<file path="src/rtl/hazard_stall_ctrl_pkg.sv">
// Shared pipeline constants for the hazard/stall controller.
// Holds the default MDU latency, the zero-register id, and the opcode/funct
// encodings that the decode stage uses to derive id_is_mdu / id_is_hilo.
package hazard_stall_ctrl_pkg;

    localparam int unsigned MDU_LATENCY_DEFAULT = 4;
    localparam logic [4:0]  REG_ZERO            = 5'd0;

    localparam logic [5:0] OP_SPECIAL  = 6'h00;
    localparam logic [5:0] FUNCT_MFHI  = 6'h10;
    localparam logic [5:0] FUNCT_MTHI  = 6'h11;
    localparam logic [5:0] FUNCT_MFLO  = 6'h12;
    localparam logic [5:0] FUNCT_MTLO  = 6'h13;
    localparam logic [5:0] FUNCT_MULT  = 6'h18;
    localparam logic [5:0] FUNCT_MULTU = 6'h19;
    localparam logic [5:0] FUNCT_DIV   = 6'h1a;
    localparam logic [5:0] FUNCT_DIVU  = 6'h1b;

    // mult/multu/div/divu
    function automatic logic is_mdu_op(input logic [5:0] opcode, input logic [5:0] funct);
        return (opcode == OP_SPECIAL) &&
               (funct inside {FUNCT_MULT, FUNCT_MULTU, FUNCT_DIV, FUNCT_DIVU});
    endfunction

    // mfhi/mflo/mthi/mtlo
    function automatic logic is_hilo_op(input logic [5:0] opcode, input logic [5:0] funct);
        return (opcode == OP_SPECIAL) &&
               (funct inside {FUNCT_MFHI, FUNCT_MTHI, FUNCT_MFLO, FUNCT_MTLO});
    endfunction

endpackage

</file>
<file path="src/rtl/hazard_stall_ctrl_if.sv">
// Pipeline-control bundle between the decode/execute stages and the
// hazard/stall controller.
//   master: drives ID/EX instruction info, receives stall/flush controls.
//   slave : the controller itself.
interface hazard_stall_ctrl_if #(
    parameter int unsigned CNT_W = 32
);
    logic [4:0]       id_rs;
    logic [4:0]       id_rt;
    logic             id_uses_rs;
    logic             id_uses_rt;
    logic             id_is_mdu;
    logic             id_is_hilo;
    logic             ex_memread;
    logic [4:0]       ex_writereg;
    logic             branch_taken_ex;
    logic             pc_write;
    logic             ifid_write;
    logic             ifid_flush;
    logic             idex_flush;
    logic             mdu_start;
    logic             mdu_busy;
    logic [CNT_W-1:0] stall_cycles;

    modport master (
        output id_rs, id_rt, id_uses_rs, id_uses_rt, id_is_mdu, id_is_hilo,
               ex_memread, ex_writereg, branch_taken_ex,
        input  pc_write, ifid_write, ifid_flush, idex_flush, mdu_start, mdu_busy,
               stall_cycles
    );

    modport slave (
        input  id_rs, id_rt, id_uses_rs, id_uses_rt, id_is_mdu, id_is_hilo,
               ex_memread, ex_writereg, branch_taken_ex,
        output pc_write, ifid_write, ifid_flush, idex_flush, mdu_start, mdu_busy,
               stall_cycles
    );
endinterface

</file>
<file path="src/rtl/hazard_stall_ctrl_mdu_busy_counter.sv">
// MDU busy counter: reloads Latency when a mult/div issues, otherwise counts
// down to zero and holds. busy_o is high while the count is nonzero.
//   clk     : system clock
//   reset   : asynchronous active-high reset (abandons any count in flight)
//   start_i : MDU issue strobe
//   busy_o  : MDU still busy
module hazard_stall_ctrl_mdu_busy_counter #(
    parameter int unsigned Latency = 4
) (
    input  logic clk,
    input  logic reset,
    input  logic start_i,
    output logic busy_o
);

    logic [3:0] cnt_q, cnt_d;

    always_comb begin
        cnt_d = cnt_q;
        if (start_i) begin
            cnt_d = 4'(Latency);
        end else if (cnt_q != 4'd0) begin
            cnt_d = cnt_q - 4'd1;
        end
    end

    always_ff @(posedge clk or posedge reset) begin
        if (reset) begin
            cnt_q <= 4'd0;
        end else begin
            cnt_q <= cnt_d;
        end
    end

    assign busy_o = (cnt_q != 4'd0);

endmodule

</file>
<file path="src/rtl/hazard_stall_ctrl.sv">
// Pipeline sequencing controller: resolves load-use RAW (one bubble), taken
// branch squash, and MDU/HI-LO hazards (stall while the MDU is busy), and
// keeps a saturating count of stalled cycles.
//   clk   : system clock
//   reset : asynchronous active-high reset
//   bus   : control bundle (slave side) -- ID/EX info in, PC/IF-ID/ID-EX
//           enables/flushes, MDU start/busy and stall_cycles out
module hazard_stall_ctrl
    import hazard_stall_ctrl_pkg::*;
#(
    parameter int unsigned MDU_LATENCY = MDU_LATENCY_DEFAULT,
    parameter int unsigned CNT_W       = 32
) (
    input  logic                clk,
    input  logic                reset,
    hazard_stall_ctrl_if.slave  bus
);

    logic             load_use;
    logic             mdu_hazard;
    logic             mdu_busy;
    logic             stall_req;
    logic             mdu_start;
    logic [CNT_W-1:0] stall_q, stall_d;

    assign load_use = bus.ex_memread && (bus.ex_writereg != REG_ZERO) &&
                      ((bus.id_uses_rs && (bus.id_rs == bus.ex_writereg)) ||
                       (bus.id_uses_rt && (bus.id_rt == bus.ex_writereg)));

    assign mdu_hazard = mdu_busy && (bus.id_is_mdu || bus.id_is_hilo);

    // A taken branch squashes the ID instruction, so it never stalls.
    assign stall_req = (load_use || mdu_hazard) && !bus.branch_taken_ex;

    always_comb begin
        bus.pc_write   = 1'b1;
        bus.ifid_write = 1'b1;
        bus.ifid_flush = 1'b0;
        bus.idex_flush = 1'b0;
        mdu_start      = 1'b0;
        // Outputs are forced to their idle values while reset is held.
        if (!reset) begin
            if (bus.branch_taken_ex) begin
                bus.ifid_flush = 1'b1;
                bus.idex_flush = 1'b1;
            end else if (stall_req) begin
                bus.pc_write   = 1'b0;
                bus.ifid_write = 1'b0;
                bus.idex_flush = 1'b1;
            end else begin
                mdu_start = bus.id_is_mdu;
            end
        end
    end

    assign bus.mdu_start = mdu_start;
    assign bus.mdu_busy  = mdu_busy;

    hazard_stall_ctrl_mdu_busy_counter #(
        .Latency (MDU_LATENCY)
    ) u_mdu_busy_counter (
        .clk     (clk),
        .reset   (reset),
        .start_i (mdu_start),
        .busy_o  (mdu_busy)
    );

    // Saturating performance counter: sticks at all-ones.
    always_comb begin
        stall_d = stall_q;
        if (stall_req && (stall_q != '1)) begin
            stall_d = stall_q + 1'b1;
        end
    end

    always_ff @(posedge clk or posedge reset) begin
        if (reset) begin
            stall_q <= '0;
        end else begin
            stall_q <= stall_d;
        end
    end

    assign bus.stall_cycles = stall_q;

endmodule

</file>
<file path="src/flat_wrapper.sv">
// flat-port wrapper written by rule: the top's interface ports become plain ports
module hazard_stall_ctrl_flat import hazard_stall_ctrl_pkg::*;
#(
    parameter int unsigned MDU_LATENCY = MDU_LATENCY_DEFAULT,
    parameter int unsigned CNT_W       = 32
)
  (clk, reset, bus_id_rs, bus_id_rt, bus_id_uses_rs, bus_id_uses_rt, bus_id_is_mdu, bus_id_is_hilo, bus_ex_memread, bus_ex_writereg, bus_branch_taken_ex, bus_pc_write, bus_ifid_write, bus_ifid_flush, bus_idex_flush, bus_mdu_start, bus_mdu_busy, bus_stall_cycles);
  hazard_stall_ctrl_if #(.CNT_W(CNT_W)) bus_i ();
  input  logic clk;
  input  logic reset;
  input wire logic [$bits(bus_i.id_rs)-1:0] bus_id_rs;
  input wire logic [$bits(bus_i.id_rt)-1:0] bus_id_rt;
  input wire logic [$bits(bus_i.id_uses_rs)-1:0] bus_id_uses_rs;
  input wire logic [$bits(bus_i.id_uses_rt)-1:0] bus_id_uses_rt;
  input wire logic [$bits(bus_i.id_is_mdu)-1:0] bus_id_is_mdu;
  input wire logic [$bits(bus_i.id_is_hilo)-1:0] bus_id_is_hilo;
  input wire logic [$bits(bus_i.ex_memread)-1:0] bus_ex_memread;
  input wire logic [$bits(bus_i.ex_writereg)-1:0] bus_ex_writereg;
  input wire logic [$bits(bus_i.branch_taken_ex)-1:0] bus_branch_taken_ex;
  output wire logic [$bits(bus_i.pc_write)-1:0] bus_pc_write;
  output wire logic [$bits(bus_i.ifid_write)-1:0] bus_ifid_write;
  output wire logic [$bits(bus_i.ifid_flush)-1:0] bus_ifid_flush;
  output wire logic [$bits(bus_i.idex_flush)-1:0] bus_idex_flush;
  output wire logic [$bits(bus_i.mdu_start)-1:0] bus_mdu_start;
  output wire logic [$bits(bus_i.mdu_busy)-1:0] bus_mdu_busy;
  output wire logic [$bits(bus_i.stall_cycles)-1:0] bus_stall_cycles;
  assign bus_i.id_rs = bus_id_rs;
  assign bus_i.id_rt = bus_id_rt;
  assign bus_i.id_uses_rs = bus_id_uses_rs;
  assign bus_i.id_uses_rt = bus_id_uses_rt;
  assign bus_i.id_is_mdu = bus_id_is_mdu;
  assign bus_i.id_is_hilo = bus_id_is_hilo;
  assign bus_i.ex_memread = bus_ex_memread;
  assign bus_i.ex_writereg = bus_ex_writereg;
  assign bus_i.branch_taken_ex = bus_branch_taken_ex;
  assign bus_pc_write = bus_i.pc_write;
  assign bus_ifid_write = bus_i.ifid_write;
  assign bus_ifid_flush = bus_i.ifid_flush;
  assign bus_idex_flush = bus_i.idex_flush;
  assign bus_mdu_start = bus_i.mdu_start;
  assign bus_mdu_busy = bus_i.mdu_busy;
  assign bus_stall_cycles = bus_i.stall_cycles;
  hazard_stall_ctrl #(.MDU_LATENCY(MDU_LATENCY), .CNT_W(CNT_W)) u_core (.clk(clk), .reset(reset), .bus(bus_i));
endmodule
</file>
<file path="config.mk">
export PLATFORM = asap7
export DESIGN_NAME = hazard_stall_ctrl_flat
export DESIGN_NICKNAME = d
export VERILOG_FILES = /design/src/rtl/hazard_stall_ctrl_pkg.sv /design/src/rtl/hazard_stall_ctrl_if.sv /design/src/rtl/hazard_stall_ctrl_mdu_busy_counter.sv /design/src/rtl/hazard_stall_ctrl.sv /design/src/flat_wrapper.sv
export SDC_FILE = /design/constraint.sdc
export NUM_CORES = 1
export LEC_CHECK = 0
export BUFFER_PORTS_ARGS = -buffer_cell BUFx2_ASAP7_75t_R
export CORE_MARGIN = 1
export CORE_UTILIZATION = 40
export CORNER = TC
export CTS_CLUSTER_DIAMETER = 25
export DETAILED_ROUTE_END_ITERATION = 8
export PLACE_DENSITY = 0.7
export REMOVE_ABC_BUFFERS = 1
export SLEW_MARGIN = 15
export SYNTH_ARGS = -nofsm -noshare
export SYNTH_HDL_FRONTEND = slang
export SYNTH_SLANG_ARGS = --single-unit
</file>
<file path="constraint.sdc">
# times in ps, capacitances in fF
create_clock -name clk -period 528 [get_ports clk]
set_input_delay 105.6 -clock clk [delete_from_list [all_inputs] [get_ports clk]]
set_output_delay 105.6 -clock clk [all_outputs]
set_load 3 [all_outputs]
</file>
## Yosys cells after proc, flatten, opt, wreduce, memory -nomap -nowiden

Cells that the tools add are included.

- $lt $le $gt $ge: 0
- Shift-type cells: 0
- Divide/modulo/power cells: 0
- Add/subtract/negate cells: 2
- Equality and inequality tests: 3
- Multiplexer cells: 13
- Multipliers: 0
- Reduce and logical (&&, ||, !) cells: 14
- Bitwise gates (word level): 0

Operator list:

| operator | number |
|---|---|
| adder 32 x 1 -> 32 bit, second input constant | 1 |
| inequality test 32 bit, second input constant | 1 |
| two-way mux 1 bit | 11 |
| == test 5 bit | 2 |
| two-way mux 4 bit | 2 |
| logical AND 1 bit | 7 |
| nonzero test 5 bit | 1 |
| nonzero test 4 bit | 1 |
| subtractor 4 x 1 -> 4 bit, second input constant | 1 |
| logical OR 1 bit | 3 |
| nonzero test 2 bit | 1 |
| zero test 1 bit | 1 |

- Output and inout bits: 38
- Logic and storage cells: 34
- Bits in registers: 36
- Bits in latches: 0
- Memories kept: 0
- ROM bits: 0
- Bits of input ports: 23
- Memory bits (writable): 0

## Longest topological paths before layout

Gate-level depths: netlist of run 1.

- Word-level depth: 10
- Mapped depth: 8

## Hierarchy

From an unflattened synthesis of run 1, not the netlist that was laid out.

- Cells, all modules: 214
- Area, all modules: 31.216 µm²

By module, submodules not included:

| module | seq. area each (µm²) | times used | area each (µm²) | cells each |
|---|---|---|---|---|
| hazard_stall_ctrl | 12.131 | 1 | 28.285 | 191 |
| hazard_stall_ctrl_mdu_busy_counter | 1.516 | 1 | 2.931 | 23 |

## Worst setup path after synthesis of run 1

No wires, ideal clock.

- Path kind: input -> output
- Start: in bus_id_rt[3]
- End: out bus_pc_write
- Buffers on the path: 3
- Arrival: 337.8 ps
- Path slack: 84.6 ps
- Cell stages on the path: 8
- Cell sequence: XNOR2x2 > AND2x2 > AO32x1 > AO32x1 > BUFx2 > BUFx2 > NAND2x1 > BUFx2

- Cells in the longest elaborated chain, start to end: 9

RTL lines:

| element | RTL line | RTL |
|---|---|---|
| from (decl) | flat_wrapper.sv:12 | `input wire logic [$bits(bus_i.id_rt)-1:0] bus_id_rt;` |
| == test 5 bit | hazard_stall_ctrl.sv:28 | `(bus.id_uses_rt && (bus.id_rt == bus.ex_writereg)));` |
| logical AND 1 bit | hazard_stall_ctrl.sv:28 |  |
| logical OR 1 bit | hazard_stall_ctrl.sv:27 | `((bus.id_uses_rs && (bus.id_rs == bus.ex_writereg)) \|\|` |
| logical AND 1 bit | hazard_stall_ctrl.sv:26 | `assign load_use = bus.ex_memread && (bus.ex_writereg != REG_ZERO) &&` |
| logical OR 1 bit | hazard_stall_ctrl.sv:33 | `assign stall_req = (load_use \|\| mdu_hazard) && !bus.branch_taken_ex;` |
| logical AND 1 bit | hazard_stall_ctrl.sv:33 |  |
| two-way mux 1 bit (3 in a row) | -- |  |
| to (decl) | flat_wrapper.sv:20 | `output wire logic [$bits(bus_i.pc_write)-1:0] bus_pc_write;` |

No other way between the ends.

## Worst setup path after layout of run 1

- Start: in bus_ex_writereg[4]
- End: out bus_idex_flush

- Cells in the longest elaborated chain, start to end: 9
- Elaborated cells on any way between the ends: 13
- Classes of those cells: 2 x eq/ne; 3 x mux; 8 x reduce/logical

RTL lines:

| element | RTL line | RTL |
|---|---|---|
| from (decl) | flat_wrapper.sv:18 | `input wire logic [$bits(bus_i.ex_writereg)-1:0] bus_ex_writereg;` |
| == test 5 bit, on equally long branches | hazard_stall_ctrl.sv:27, hazard_stall_ctrl.sv:28 |  |
| logical AND 1 bit, on equally long branches | hazard_stall_ctrl.sv:27, hazard_stall_ctrl.sv:28 |  |
| logical OR 1 bit | hazard_stall_ctrl.sv:27 |  |
| logical AND 1 bit * | hazard_stall_ctrl.sv:26 |  |
| logical OR 1 bit * | hazard_stall_ctrl.sv:33 |  |
| logical AND 1 bit * | hazard_stall_ctrl.sv:33 |  |
| two-way mux 1 bit * | hazard_stall_ctrl.sv:46 | `end else if (stall_req) begin` |
| two-way mux 1 bit * | hazard_stall_ctrl.sv:43 | `if (bus.branch_taken_ex) begin` |
| two-way mux 1 bit * | hazard_stall_ctrl.sv:42 | `if (!reset) begin` |
| to (decl) | flat_wrapper.sv:23 | `output wire logic [$bits(bus_i.idex_flush)-1:0] bus_idex_flush;` |

Mark *: on every way between the ends. The rest lies on a longest branch, timed or not.

==> summary.md, run 1 <==
| Metric | Value |
|---|---|
| Crit path DAT | 302 ps |
| LEAKAGE | 0.02997 uW |
| Final hold vios | 0 |
| Final nets | 328 |
| Count leader, synth | INVx1 |
| Detailed Place HPWL | 435.3 um |
| Vias/cell | 5.811 |
| Async SR Flop Fraction | 1.000 |
| GR Overflow Total | 0 |
| WL M4 | 50 um |
| Starting density of the core | 0.4097 |
| # Post-CTS Setup Buffers | 0 |
| Pint | 220.8 uW |
| DRT M2 WL | 206 um |
| Slew @ Worst Pin | 159.6 ps |
| Syn avg cell area | 0.1489 um^2 |
| Layout area overhead | 26.79% |
| Count of input and output buffers | 60 |
| Required @ worst endpoint | 422 ps |
| Final Core Density | 0.5195 |
| Yosys warning count | 1 |
| Post-Route Setup TNS | 0 ps |
| Overall routed net length | 567 um |
| Layout Skew | 6.004 ps |
| Synthesized instance count | 208 |
| Routability Congestion | 0.5548 |
| Setup crit start kind | input pin |
| Final WS setup | 120.3 ps |
| Final period utilization | 0.7722 |
| DR DRC count | 0 |
| Routed Antenna Nets | 0 |
| Hold Path Class | reg2reg |
| M3 WL | 267 um |
| Top_reg_cell synth | DFFASRHQNx1 |
| Seq pwr share | 0.389 |
| Core box area | 75.58 um^2 |
| Synth top area share | 0.4407 |
| CTS root buffer | BUFx2 |
| Leading area contributor after synthesis | DFFASRHQNx1 |
| Synthesized area | 30.97 um^2 |
| Clock Sinks | 36 |
| Rel. slew slack | 0.5013 |
| Io pins | 61 |
| TritonCTS clock tree | built |
| First-pass GRT wire length | 917 um |
| Switching power | 143.1 uW |
| Setup CP Type | in2out |
| Fmax | 2453 MHz |
| Total power | 363.9 uW |
| Die ar. | 116.6 um^2 |
| Gate power share | 0.450 |
| Ant diodes | 0 |
| Longest Clk Path Bufs | 2 |
| Maxcap violations | 0 |
| Chip Height | 10.80 um |
| Maximum fanout along the worst path | 3 |
| Pins over their slew limit | 0 |
| Initial DRT Pass Iterations | 2 |
| Via count | 2,150 |
| Hold buffers post-CTS | 0 |
| Fin crit period | 407.7 ps |
| FF+latch count, synth | 36 |
| Post-synth top cells | INVx1 (41), DFFASRHQNx1 (36), XNOR2x2 (28), AND3x1 (19), AND4x1 (13) |
| CP endpoint kind | output pin |
| Latest clock arrival within the worst-skew pair | 53 ps |
| Top area cells in the synthesized netlist | DFFASRHQNx1 (44%), XNOR2x2 (15%), XNOR2x1 (6.2%) |
| RSZ-0062 raised after global routing | no |
| Number of buffers created by CTS | 5 |
| Vias in the first global route | 2,113 |
| Clock network fraction of total power | 0.160 |
| Tot GR Track Use | 0.06271 |
| DIE WIDTH | 10.80 um |
| Worst VDD drop | 1726 uV |
| Clock-pin slew on the worst setup and hold paths | 31 ps |
| Row cnt | 32 |
| Layout cell share with drive strength beyond 1 | 0.3791 |
| Final setup violation count | 0 |
| CTS resizes | 0 |
| Cell variety after synth | 27 |
| Status | finished, final reports clean |
| Sw Ratio | 0.3932 |
| H-Tree Depth | 2 |
| 1st-iter DRT viols | 45 |
| Post-synthesis sequential area ratio | 0.4407 |
| Routed WL per cell | 1.532 um |
| Setup WS pre-CTS | 122.0 ps |
| Pwr per Cell Area | 9269 mW/mm^2 |
| Largest net degree at the start of global routing | 37 |
| Fillers | 416 |
-- routing by layer --
metal	GRT usage	vias up	share of wire
M1	-	819	-
M2	0.1333	1164	0.36
M3	0.1197	124	0.47
M4	0.02531	43	0.088
M5	0.03148	0	0.076
M6	0	0	0
M7	0	-	0
-- power groups by stage --
stage / Clock, uW / Sequential, uW / Combinational (uW)
6_report: 58.4 / 142 / 164
5_1_grt: 62.0 / 144 / 171
4_1_cts: 59.5 / 142 / 165
3_5_place_dp: 0 / 145 / 164
3_3_place_gp: 0 / 145 / 163
2_1_floorplan: 0 / 141 / 123
-- registers in the layout, summed over array words and instances, names as in the netlist --
signal and cells:
u_core.u_mdu_busy_counter.cnt_q 4, u_core.bus.stall_cycles 32
-- worst paths after layout --
check                                                         from                                              to  slack [ps]  cells past startpoint
min                        u_core.bus.stall_cycles[30]$_DFFE_PP0P_         u_core.bus.stall_cycles[30]$_DFFE_PP0P_          61                      1
max reg2reg                u_core.bus.stall_cycles[19]$_DFFE_PP0P_         u_core.bus.stall_cycles[12]$_DFFE_PP0P_         128                      6
min in group asynchronous                                    reset  u_core.u_mdu_busy_counter.cnt_q[0]$_DFFE_PP0P_         101                      3
max in group asynchronous                                    reset         u_core.bus.stall_cycles[10]$_DFFE_PP0P_         391                      3
max                                             bus_ex_writereg[4]                                  bus_idex_flush         120                      7
min reg2reg                u_core.bus.stall_cycles[30]$_DFFE_PP0P_         u_core.bus.stall_cycles[30]$_DFFE_PP0P_          61                      1
-- area by class of cell --
| cell class | count | area (um^2) | area share |
|---|---|---|---|
| Multi-Input combinational cell | 123 | 14.89 | 0.3791 |
| Sequential cell | 36 | 13.65 | 0.3476 |
| Timing Repair Buffer | 62 | 4.549 | 0.1159 |
| Tap cell | 64 | 1.866 | 0.04753 |
| Inverter | 41 | 1.793 | 0.04567 |
| Tie cell | 36 | 1.575 | 0.04010 |
| Clock buffer | 8 | 0.9477 | 0.02414 |
-- logic make-up (layout without fill, tap and decap cells) --
kind of cell / after synthesis / count (layout) / synth area share
AOI/OAI and AO/OA: 11 / 11 / 0.03766
and+or+nand+nor: 73 / 73 / 0.2359
DFF: 36 / 36 / 0.4407
buffers and inverters: 48 / 111 / 0.07721
other: 1 / 36 / 0.001412
xor gates and xnor gates: 39 / 39 / 0.2072
-- layout by cell type (no fill, tap or decap), drive strengths merged, types with 5 or more instances in the layout --
| cell type | Yosys | routed |
|---|---|---|
| AND2 | 9 | 9 |
| OR4 | 5 | 5 |
| NOR2 | 7 | 7 |
| BUF | 7 | 70 |
| DFFASRHQN | 36 | 36 |
| INV | 41 | 41 |
| OR5 | 5 | 5 |
| TIEHI | 1 | 36 |
| AND3 | 23 | 23 |
| AND4 | 13 | 13 |
| XNOR2 | 39 | 39 |
-- critical path, stage by stage --
cell and delay (ps):
BUFx2 19, XNOR2x2 36, AND4x1 18, AO32x1 31, AO32x1 40, OA21x2 29
BUFx2 23
-- stage by stage --
step / hold slack (ps) / instances / instance area (um^2)
3_5_place_dp: 62.15 / 362 / 38.32
3_3_place_gp: 61.30 / 362 / 38.32
5_1_grt: 62.37 / 370 / 39.26
2_1_floorplan: 59.31 / 236 / 31.90
4_1_cts: 60.57 / 370 / 39.26
6_report: 60.81 / 370 / 39.26
Note: power is estimated with default switching activity, not from simulation.
==> run 2, diff against run 1 <==
- PLACE_DENSITY: 0.7 -> 0.72
- clock period: 528 -> 350 ps (I/O delays scaled with it)
==> run 2 against run 1 <==
Against the previous run: via count up 5.6%; sequential cell count did not move; first-iteration DRC count decreased by 71%; critical endpoint unchanged; core utilization grew 2.9 points; sequential share of layout area decreased by 1.8 points; non-clock buffer count increased by 25.
==> summary.md, run 2 (same netlist as run 1, synthesis figures left out) <==
| Metric | Value |
|---|---|
| Clock-pin slew on the worst setup and hold paths | 38 ps (+7 ps) |
| Beginning of the worst hold path | reset |
| Sw Ratio | 0.3959 (+0.002657) |
| CTS root buffer | BUFx2 |
| Core box area | 75.58 um^2 (unchanged) |
| Slew @ Worst Pin | 104.6 ps (-55.00 ps) |
| Final period utilization | 0.9730 |
| Gate power share | 0.530 (+0.080) |
| CP endpoint kind | output pin |
| Vias/cell | 5.747 (-1.1%) |
| Vias in the first global route | 2,221 (+5.1%) |
| CP top delay family | compound AO/OA/AOI/OAI gates |
| TritonCTS clock tree | built |
| 1st-iter DRT viols | 13 (-71%) |
| Slowest stage delay, CP | 68 ps (+28 ps) |
| Switching power | 229.5 uW (+60%) |
| Reg2Reg Depth | 7 (+1) |
| Commonest cells after routing, fill and taps aside | BUFx2 (65), INVx1 (41), DFFASRHQNx1 (36), TIEHIx1 (36), XNOR2x2 (28) |
| Die ar. | 116.6 um^2 (unchanged) |
| Tot GR Track Use | 0.06646 (+0.003752) |
| CP endpoint | bus_idex_flush |
| Detailed Place HPWL | 467.3 um (+7.4%) |
| Worst VDD drop | 2605 uV (+51%) |
| Setup crit start kind | flip-flop |
| Post-Route Setup TNS | 0 ps (unchanged) |
| Hold buffers post-CTS | 0 (unchanged) |
| Final setup violation count | 0 (unchanged) |
| Worst r2r dst | u_core.bus.stall_cycles[12]$_DFFE_PP0P_ |
| Setup CP Type | reg2out |
| Final hold vios | 0 (unchanged) |
| Longest Clk Path Bufs | 2 (unchanged) |
| Routed Antenna Nets | 0 (unchanged) |
| Final nets | 353 (+7.6%) |
| Routability Congestion | 0.5216 (-6.0%) |
| Count of input and output buffers | 60 (unchanged) |
| Final WS setup | 9.466 ps (-110.8 ps) |
| First-pass GRT wire length | 980 um (+6.9%) |
| Worst r2r src | u_core.bus.stall_cycles[21]$_DFFE_PP0P_ |
| Fmax | 2937 MHz |
| Largest net degree at the start of global routing | 37 (unchanged) |
| Number of buffers created by CTS | 5 (unchanged) |
| Max reg flops | 32 (unchanged) |
| Crit path DAT | 271 ps (-32 ps) |
| Fin crit period | 340.5 ps |
| Setup WS pre-CTS | 4.598 ps (-117.4 ps) |
| Row cnt | 32 (unchanged) |
| Maximum fanout along the worst path | 5 (+2) |
| Internal reg-to-reg setup slack | 13 ps (-115 ps) |
| Seq pwr share | 0.345 (-0.044) |
| Starting density of the core | 0.4097 (unchanged) |
| Pwr per Cell Area | 13,990 mW/mm^2 (+51%) |
| Rel. slew slack | 0.6731 (+0.1719) |
| Final Core Density | 0.5482 (+0.02874) |
| DIE WIDTH | 10.80 um (unchanged) |
| Maxcap violations | 0 (unchanged) |
| Io pins | 61 (unchanged) |
| Ant diodes | 0 (unchanged) |
| Via count | 2,270 (+5.6%) |
| RSZ-0062 raised after global routing | no |
| Pins over their slew limit | 0 (unchanged) |
| Critical Path, Cell by Cell | AND3x2 > NAND2x2 > AO32x1 > OA21x2 > BUFx2 |
| Critical path buffer and inverter count | 1 (-1) |
| H-Tree Depth | 2 (unchanged) |
| Number of stages on the worst setup path | 5 (-2) |
| Overall routed net length | 600 um (+5.8%) |
| Status | finished, final reports clean |
| Critical Path Start | u_core.u_mdu_busy_counter.cnt_q[2]$_DFFE_PP0P_ |
| Layout cell share with drive strength beyond 1 | 0.4350 (+0.05596) |
| Clock Sinks | 36 (unchanged) |
| Layout area overhead | 33.80% |
| Clock network fraction of total power | 0.126 (-0.034) |
| Initial DRT Pass Iterations | 2 (unchanged) |
| Chip Height | 10.80 um (unchanged) |
| Hold Path Class | in2reg |
| Slowest CP cell | DFFASRHQNx1 |
| Layout Skew | 5.641 ps (-0.3629 ps) |
| Most common cell after layout, fill and taps aside | BUFx2 |
| GR Overflow Total | 0 (unchanged) |
| Pint | 350.3 uW (+59%) |
| LEAKAGE | 0.03377 uW (+13%) |
| Routed WL per cell | 1.519 um (-0.88%) |
| Required @ worst endpoint | 280 ps (-142 ps) |
| Latest clock arrival within the worst-skew pair | 54 ps (about the same) |
| DR DRC count | 0 (unchanged) |
## run 2: cell count changes in the layout (fill, tap and decap cells not counted)
cell     previous run  this run
BUFx10              2         1
AND3x1             19        17
NAND2x1             3         2
BUFx8               1         0
NAND2x2             0         1
BUFx3               2        25
BUFx6f              0         2
INVx4               0         1
INVx3               0         1
AND3x2              4         6
## run 2: layout make-up
| type | count | area, um^2 |
|---|---|---|
| fillers | 424 | 34.15 |
| multi-input cells | 123 | 14.97 |
| flip-flops and latches | 36 | 13.65 |
| repair buffers | 87 | 6.853 |
| well taps | 64 | 1.866 |
| inverters | 41 | 1.793 |
| tie cells | 36 | 1.575 |
| clock buffers | 6 | 0.5686 |
| clock inverters | 2 | 0.1604 |
## run 2: power groups by stage
stage | logic [uW] | clock network [uW] | registers (uW)
after floorplan | 185 | 0 | 212
after global placement | 286 | 0 | 207
after detailed placement | 289 | 0 | 207
after CTS | 302 | 73.5 | 201
after global routing | 322 | 77.3 | 203
final | 307 | 72.8 | 200
## run 2: stage by stage
stage               cell area [um^2]  hold slack [ps]  cells  power (uW)
finish                         41.44            57.82    395       579.9
global route                   41.44            55.77    395       602.0
CTS                            41.01            56.00    391       576.3
detailed placement             39.92            62.22    379       496.4
global placement               39.92            61.47    379       492.8
floorplan                      31.90            59.31    236       397.3
## run 2: what timing repair did
item | 4_1_cts | 5_1_grt
pin swaps | 2 | 2
gates resized for setup | 1 | 2
setup buffers | 4 | 4
cloned | 0 | 0
setup endpoints to repair | 4 | 6
## run 2: worst min path at each step
stage                                                endpoint  cells past startpoint
3_5_place_dp          u_core.bus.stall_cycles[15]$_DFFE_PP0P_                      1
2_1_floorplan         u_core.bus.stall_cycles[28]$_DFFE_PP0P_                      1
4_1_cts        u_core.u_mdu_busy_counter.cnt_q[2]$_DFFE_PP0P_                      4
6_report       u_core.u_mdu_busy_counter.cnt_q[2]$_DFFE_PP0P_                      4
5_1_grt        u_core.u_mdu_busy_counter.cnt_q[2]$_DFFE_PP0P_                      4
3_3_place_gp          u_core.bus.stall_cycles[30]$_DFFE_PP0P_                      1
## run 2: layer usage
layer | part of all wire | vias to the layer above | wire [um] | track usage
M1 | - | 868 | - | -
M2 | 0.34 | 1219 | 205 | 0.1422
M3 | 0.50 | 135 | 297 | 0.1328
M4 | 0.098 | 48 | 59 | 0.02389
M5 | 0.063 | 0 | 38 | 0.02704
M6 | 0 | 0 | 0 | 0
M7 | 0 | - | 0 | 0
## run 2: tightest hold or removal path, cell delays in order
cell and delay [ps]:
BUFx2 15, OR3x1 19, OAI21x1 10, AO21x1 20
==> run 3, diff against run 2 <==
- CORE_UTILIZATION: 40 -> 38
- GPL_ROUTABILITY_DRIVEN: default -> 1
- PLACE_DENSITY: 0.72 -> 0.7
==> run 3 against run 2 <==
Against the previous run: global-route usage shrank 0.43 points; via count shrank 0.75%; maximum frequency shrank 0.15%; non-clock buffer count is the same; largest cell class unchanged.
==> summary.md, run 3 (same netlist as run 1, synthesis figures left out) <==
| Metric | Value |
|---|---|
| Beginning of the worst hold path | reset |
| Final instance area | 41.44 um^2 (unchanged) |
| Reg2Reg Depth | 6 (-1) |
| Post-Route Setup TNS | 0 ps (unchanged) |
| Fin crit period | 341.1 ps (+0.5228 ps) |
| Count of input and output buffers | 60 (unchanged) |
| Vias/cell | 5.689 (-1.0%) |
| Critical Path Start | u_core.bus.stall_cycles[11]$_DFFE_PP0P_ |
| Vias in the first global route | 2,264 (+1.9%) |
| CTS root buffer | BUFx2 |
| Fmax | 2932 MHz (-0.15%) |
| TritonCTS clock tree | built |
| Clock-pin slew on the worst setup and hold paths | 34 ps (-4 ps) |
| Worst r2r src | u_core.bus.stall_cycles[11]$_DFFE_PP0P_ |
| Hold Crit Depth | 4 (unchanged) |
| Worst r2r dst | u_core.bus.stall_cycles[28]$_DFFE_PP0P_ |
| Worst VDD drop | 2476 uV (-5.0%) |
| Detailed Place HPWL | 469.1 um (+0.39%) |
| Hold Slack | 59.97 ps (+2.151 ps) |
| Tot GR Track Use | 0.06221 (-0.004252) |
| Internal reg-to-reg setup slack | 9 ps (-4 ps) |
| DIE WIDTH | 11.03 um (+2.1%) |
| Layout Skew | 5.484 ps (-0.1569 ps) |
| Status | finished, final reports clean |
| Setup WS pre-CTS | 1.035 ps (-3.563 ps) |
| Slowest CP cell | DFFASRHQNx1 |
| RSZ-0062 raised after global routing | no |
| DR DRC count | 0 (unchanged) |
| Starting density of the core | 0.3877 (-0.02199) |
| Most common cell after layout, fill and taps aside | BUFx2 |
| Die ar. | 121.6 um^2 (+4.3%) |
| Critical Path, Cell by Cell | OR5x1 > NOR3x1 > AND5x2 > AND3x1 > AND5x1 > XNOR2x1 |
| Layout area overhead | 33.80% (unchanged) |
| Ant diodes | 0 (unchanged) |
| 1st-iter DRT viols | 42 (+29) |
| Slowest stage delay, CP | 73 ps (+5 ps) |
| Placed Area | 40.18 um^2 (+0.66%) |
| Routed Antenna Nets | 0 (unchanged) |
| Routed WL per cell | 1.510 um (-0.59%) |
| Via count | 2,253 (-0.75%) |
| Number of buffers created by CTS | 5 (unchanged) |
| Fillers | 438 (+3.3%) |
| Commonest cells after routing, fill and taps aside | BUFx2 (65), INVx1 (41), DFFASRHQNx1 (36), TIEHIx1 (36), XNOR2x2 (28) |
| Setup CP Type | reg2reg |
| Final Core Density | 0.5188 (-0.02942) |
| Maxcap violations | 0 (unchanged) |
| Longest Clk Path Bufs | 2 (unchanged) |
| Hold Path Class | in2reg |
| Maximum fanout along the worst path | 5 (unchanged) |
| First-pass GRT wire length | 987 um (+0.71%) |
| Setup crit start kind | flip-flop |
| Chip Height | 11.03 um (+2.1%) |
| LEAKAGE | 0.03367 uW (-0.31%) |
| Layout cell share with drive strength beyond 1 | 0.4303 (-0.004742) |
| Storage cell area | 13.65 um^2 (unchanged) |
| Final period utilization | 0.9744 (+0.001494) |
| Clock Sinks | 36 (unchanged) |
| Pwr per Cell Area | 13,930 mW/mm^2 (-0.46%) |
| Required @ worst endpoint | 384 ps (+104 ps) |
| Largest net degree at the start of global routing | 37 (unchanged) |
| Io pins | 61 (unchanged) |
| Pins over their slew limit | 0 (unchanged) |
| Final hold vios | 0 (unchanged) |
| GR Overflow Total | 0 (unchanged) |
| Hold buffers post-CTS | 0 (unchanged) |
| Row cnt | 33 (+3.1%) |
| Latest clock arrival within the worst-skew pair | 53 ps (-2 ps) |
| Overall routed net length | 598 um (-0.33%) |
| Crit path DAT | 375 ps (+104 ps) |
| CP endpoint kind | flip-flop |
| Slew @ Worst Pin | 107.9 ps (+3.303 ps) |
| Footprint of the multi-input gates | 14.96 um^2 (about the same) |
| Max reg flops | 32 (unchanged) |
| Final setup violation count | 0 (unchanged) |
| Final WS setup | 8.943 ps (-0.5228 ps) |
| Rel. slew slack | 0.6628 (-0.01032) |
| Routability Congestion | 0.5192 (-0.46%) |
| Final nets | 353 (unchanged) |
| End of the worst hold path | u_core.u_mdu_busy_counter.cnt_q[2]$_DFFE_PP0P_ |
| Core box area | 79.87 um^2 (+5.7%) |
| Initial DRT Pass Iterations | 3 (+1) |
| H-Tree Depth | 2 (unchanged) |
-- run 3: how the worst max path moves through the flow --
stage                                                   end  slack, ps  cells past startpoint
floorplan                                    bus_ifid_write        -39                      5
global placement     u_core.bus.stall_cycles[1]$_DFFE_PP0P_          7                      8
detailed placement   u_core.bus.stall_cycles[1]$_DFFE_PP0P_          1                      8
CTS                                          bus_idex_flush        0.9                      5
global route        u_core.bus.stall_cycles[12]$_DFFE_PP0P_          1                      7
finish              u_core.bus.stall_cycles[28]$_DFFE_PP0P_          9                      6
-- run 3: what timing repair did --
action | 4_1_cts | 5_1_grt
setup buffers | 2 | 3
gates resized for setup | 0 | 3
endpoints found under the hold margin | 0 | 0
pin swaps | 0 | 3
setup endpoints to repair | 3 | 5
-- run 3: power by group --
group	leakage [uW]	switching, uW	internal (uW)
Clock	0.000819	39.0	33.6
Combinational	0.0260	156	148
Sequential	0.00690	28.7	172
Total	0.0337	224	353
-- run 3: per-layer routing --
metal | track usage | vias up | wire [um]
M6 | 0 | 0 | 0
M2 | 0.1296 | 1212 | 215
M5 | 0.02491 | 0 | 33
M3 | 0.1262 | 126 | 297
M4 | 0.02398 | 49 | 51
M1 | - | 866 | -
M7 | 0 | - | 0
-- run 3: worst max-delay path: cells and delay by family (launching register included) --
family | cells | cell delay [ps]
flops | 1 | 73
simple gates | 5 | 223
xor+xnor | 1 | 23
-- run 3: metrics by stage --
stage / power [uW] / cells
3_3_place_gp: 493.2 / 384
5_1_grt: 598.9 / 396
4_1_cts: 571.7 / 393
2_1_floorplan: 397.3 / 236
6_report: 577.2 / 396
3_5_place_dp: 496.5 / 384
-- run 3: cell type report --
| class | count | area share |
|---|---|---|
| clock buffers | 7 | 0.01724 |
| inverters | 41 | 0.04328 |
| multi-input cells | 123 | 0.3610 |
| flip-flops and latches | 36 | 0.3293 |
| well taps | 66 | 0.04645 |
| tie cells | 36 | 0.03800 |
| repair buffers | 87 | 0.1647 |
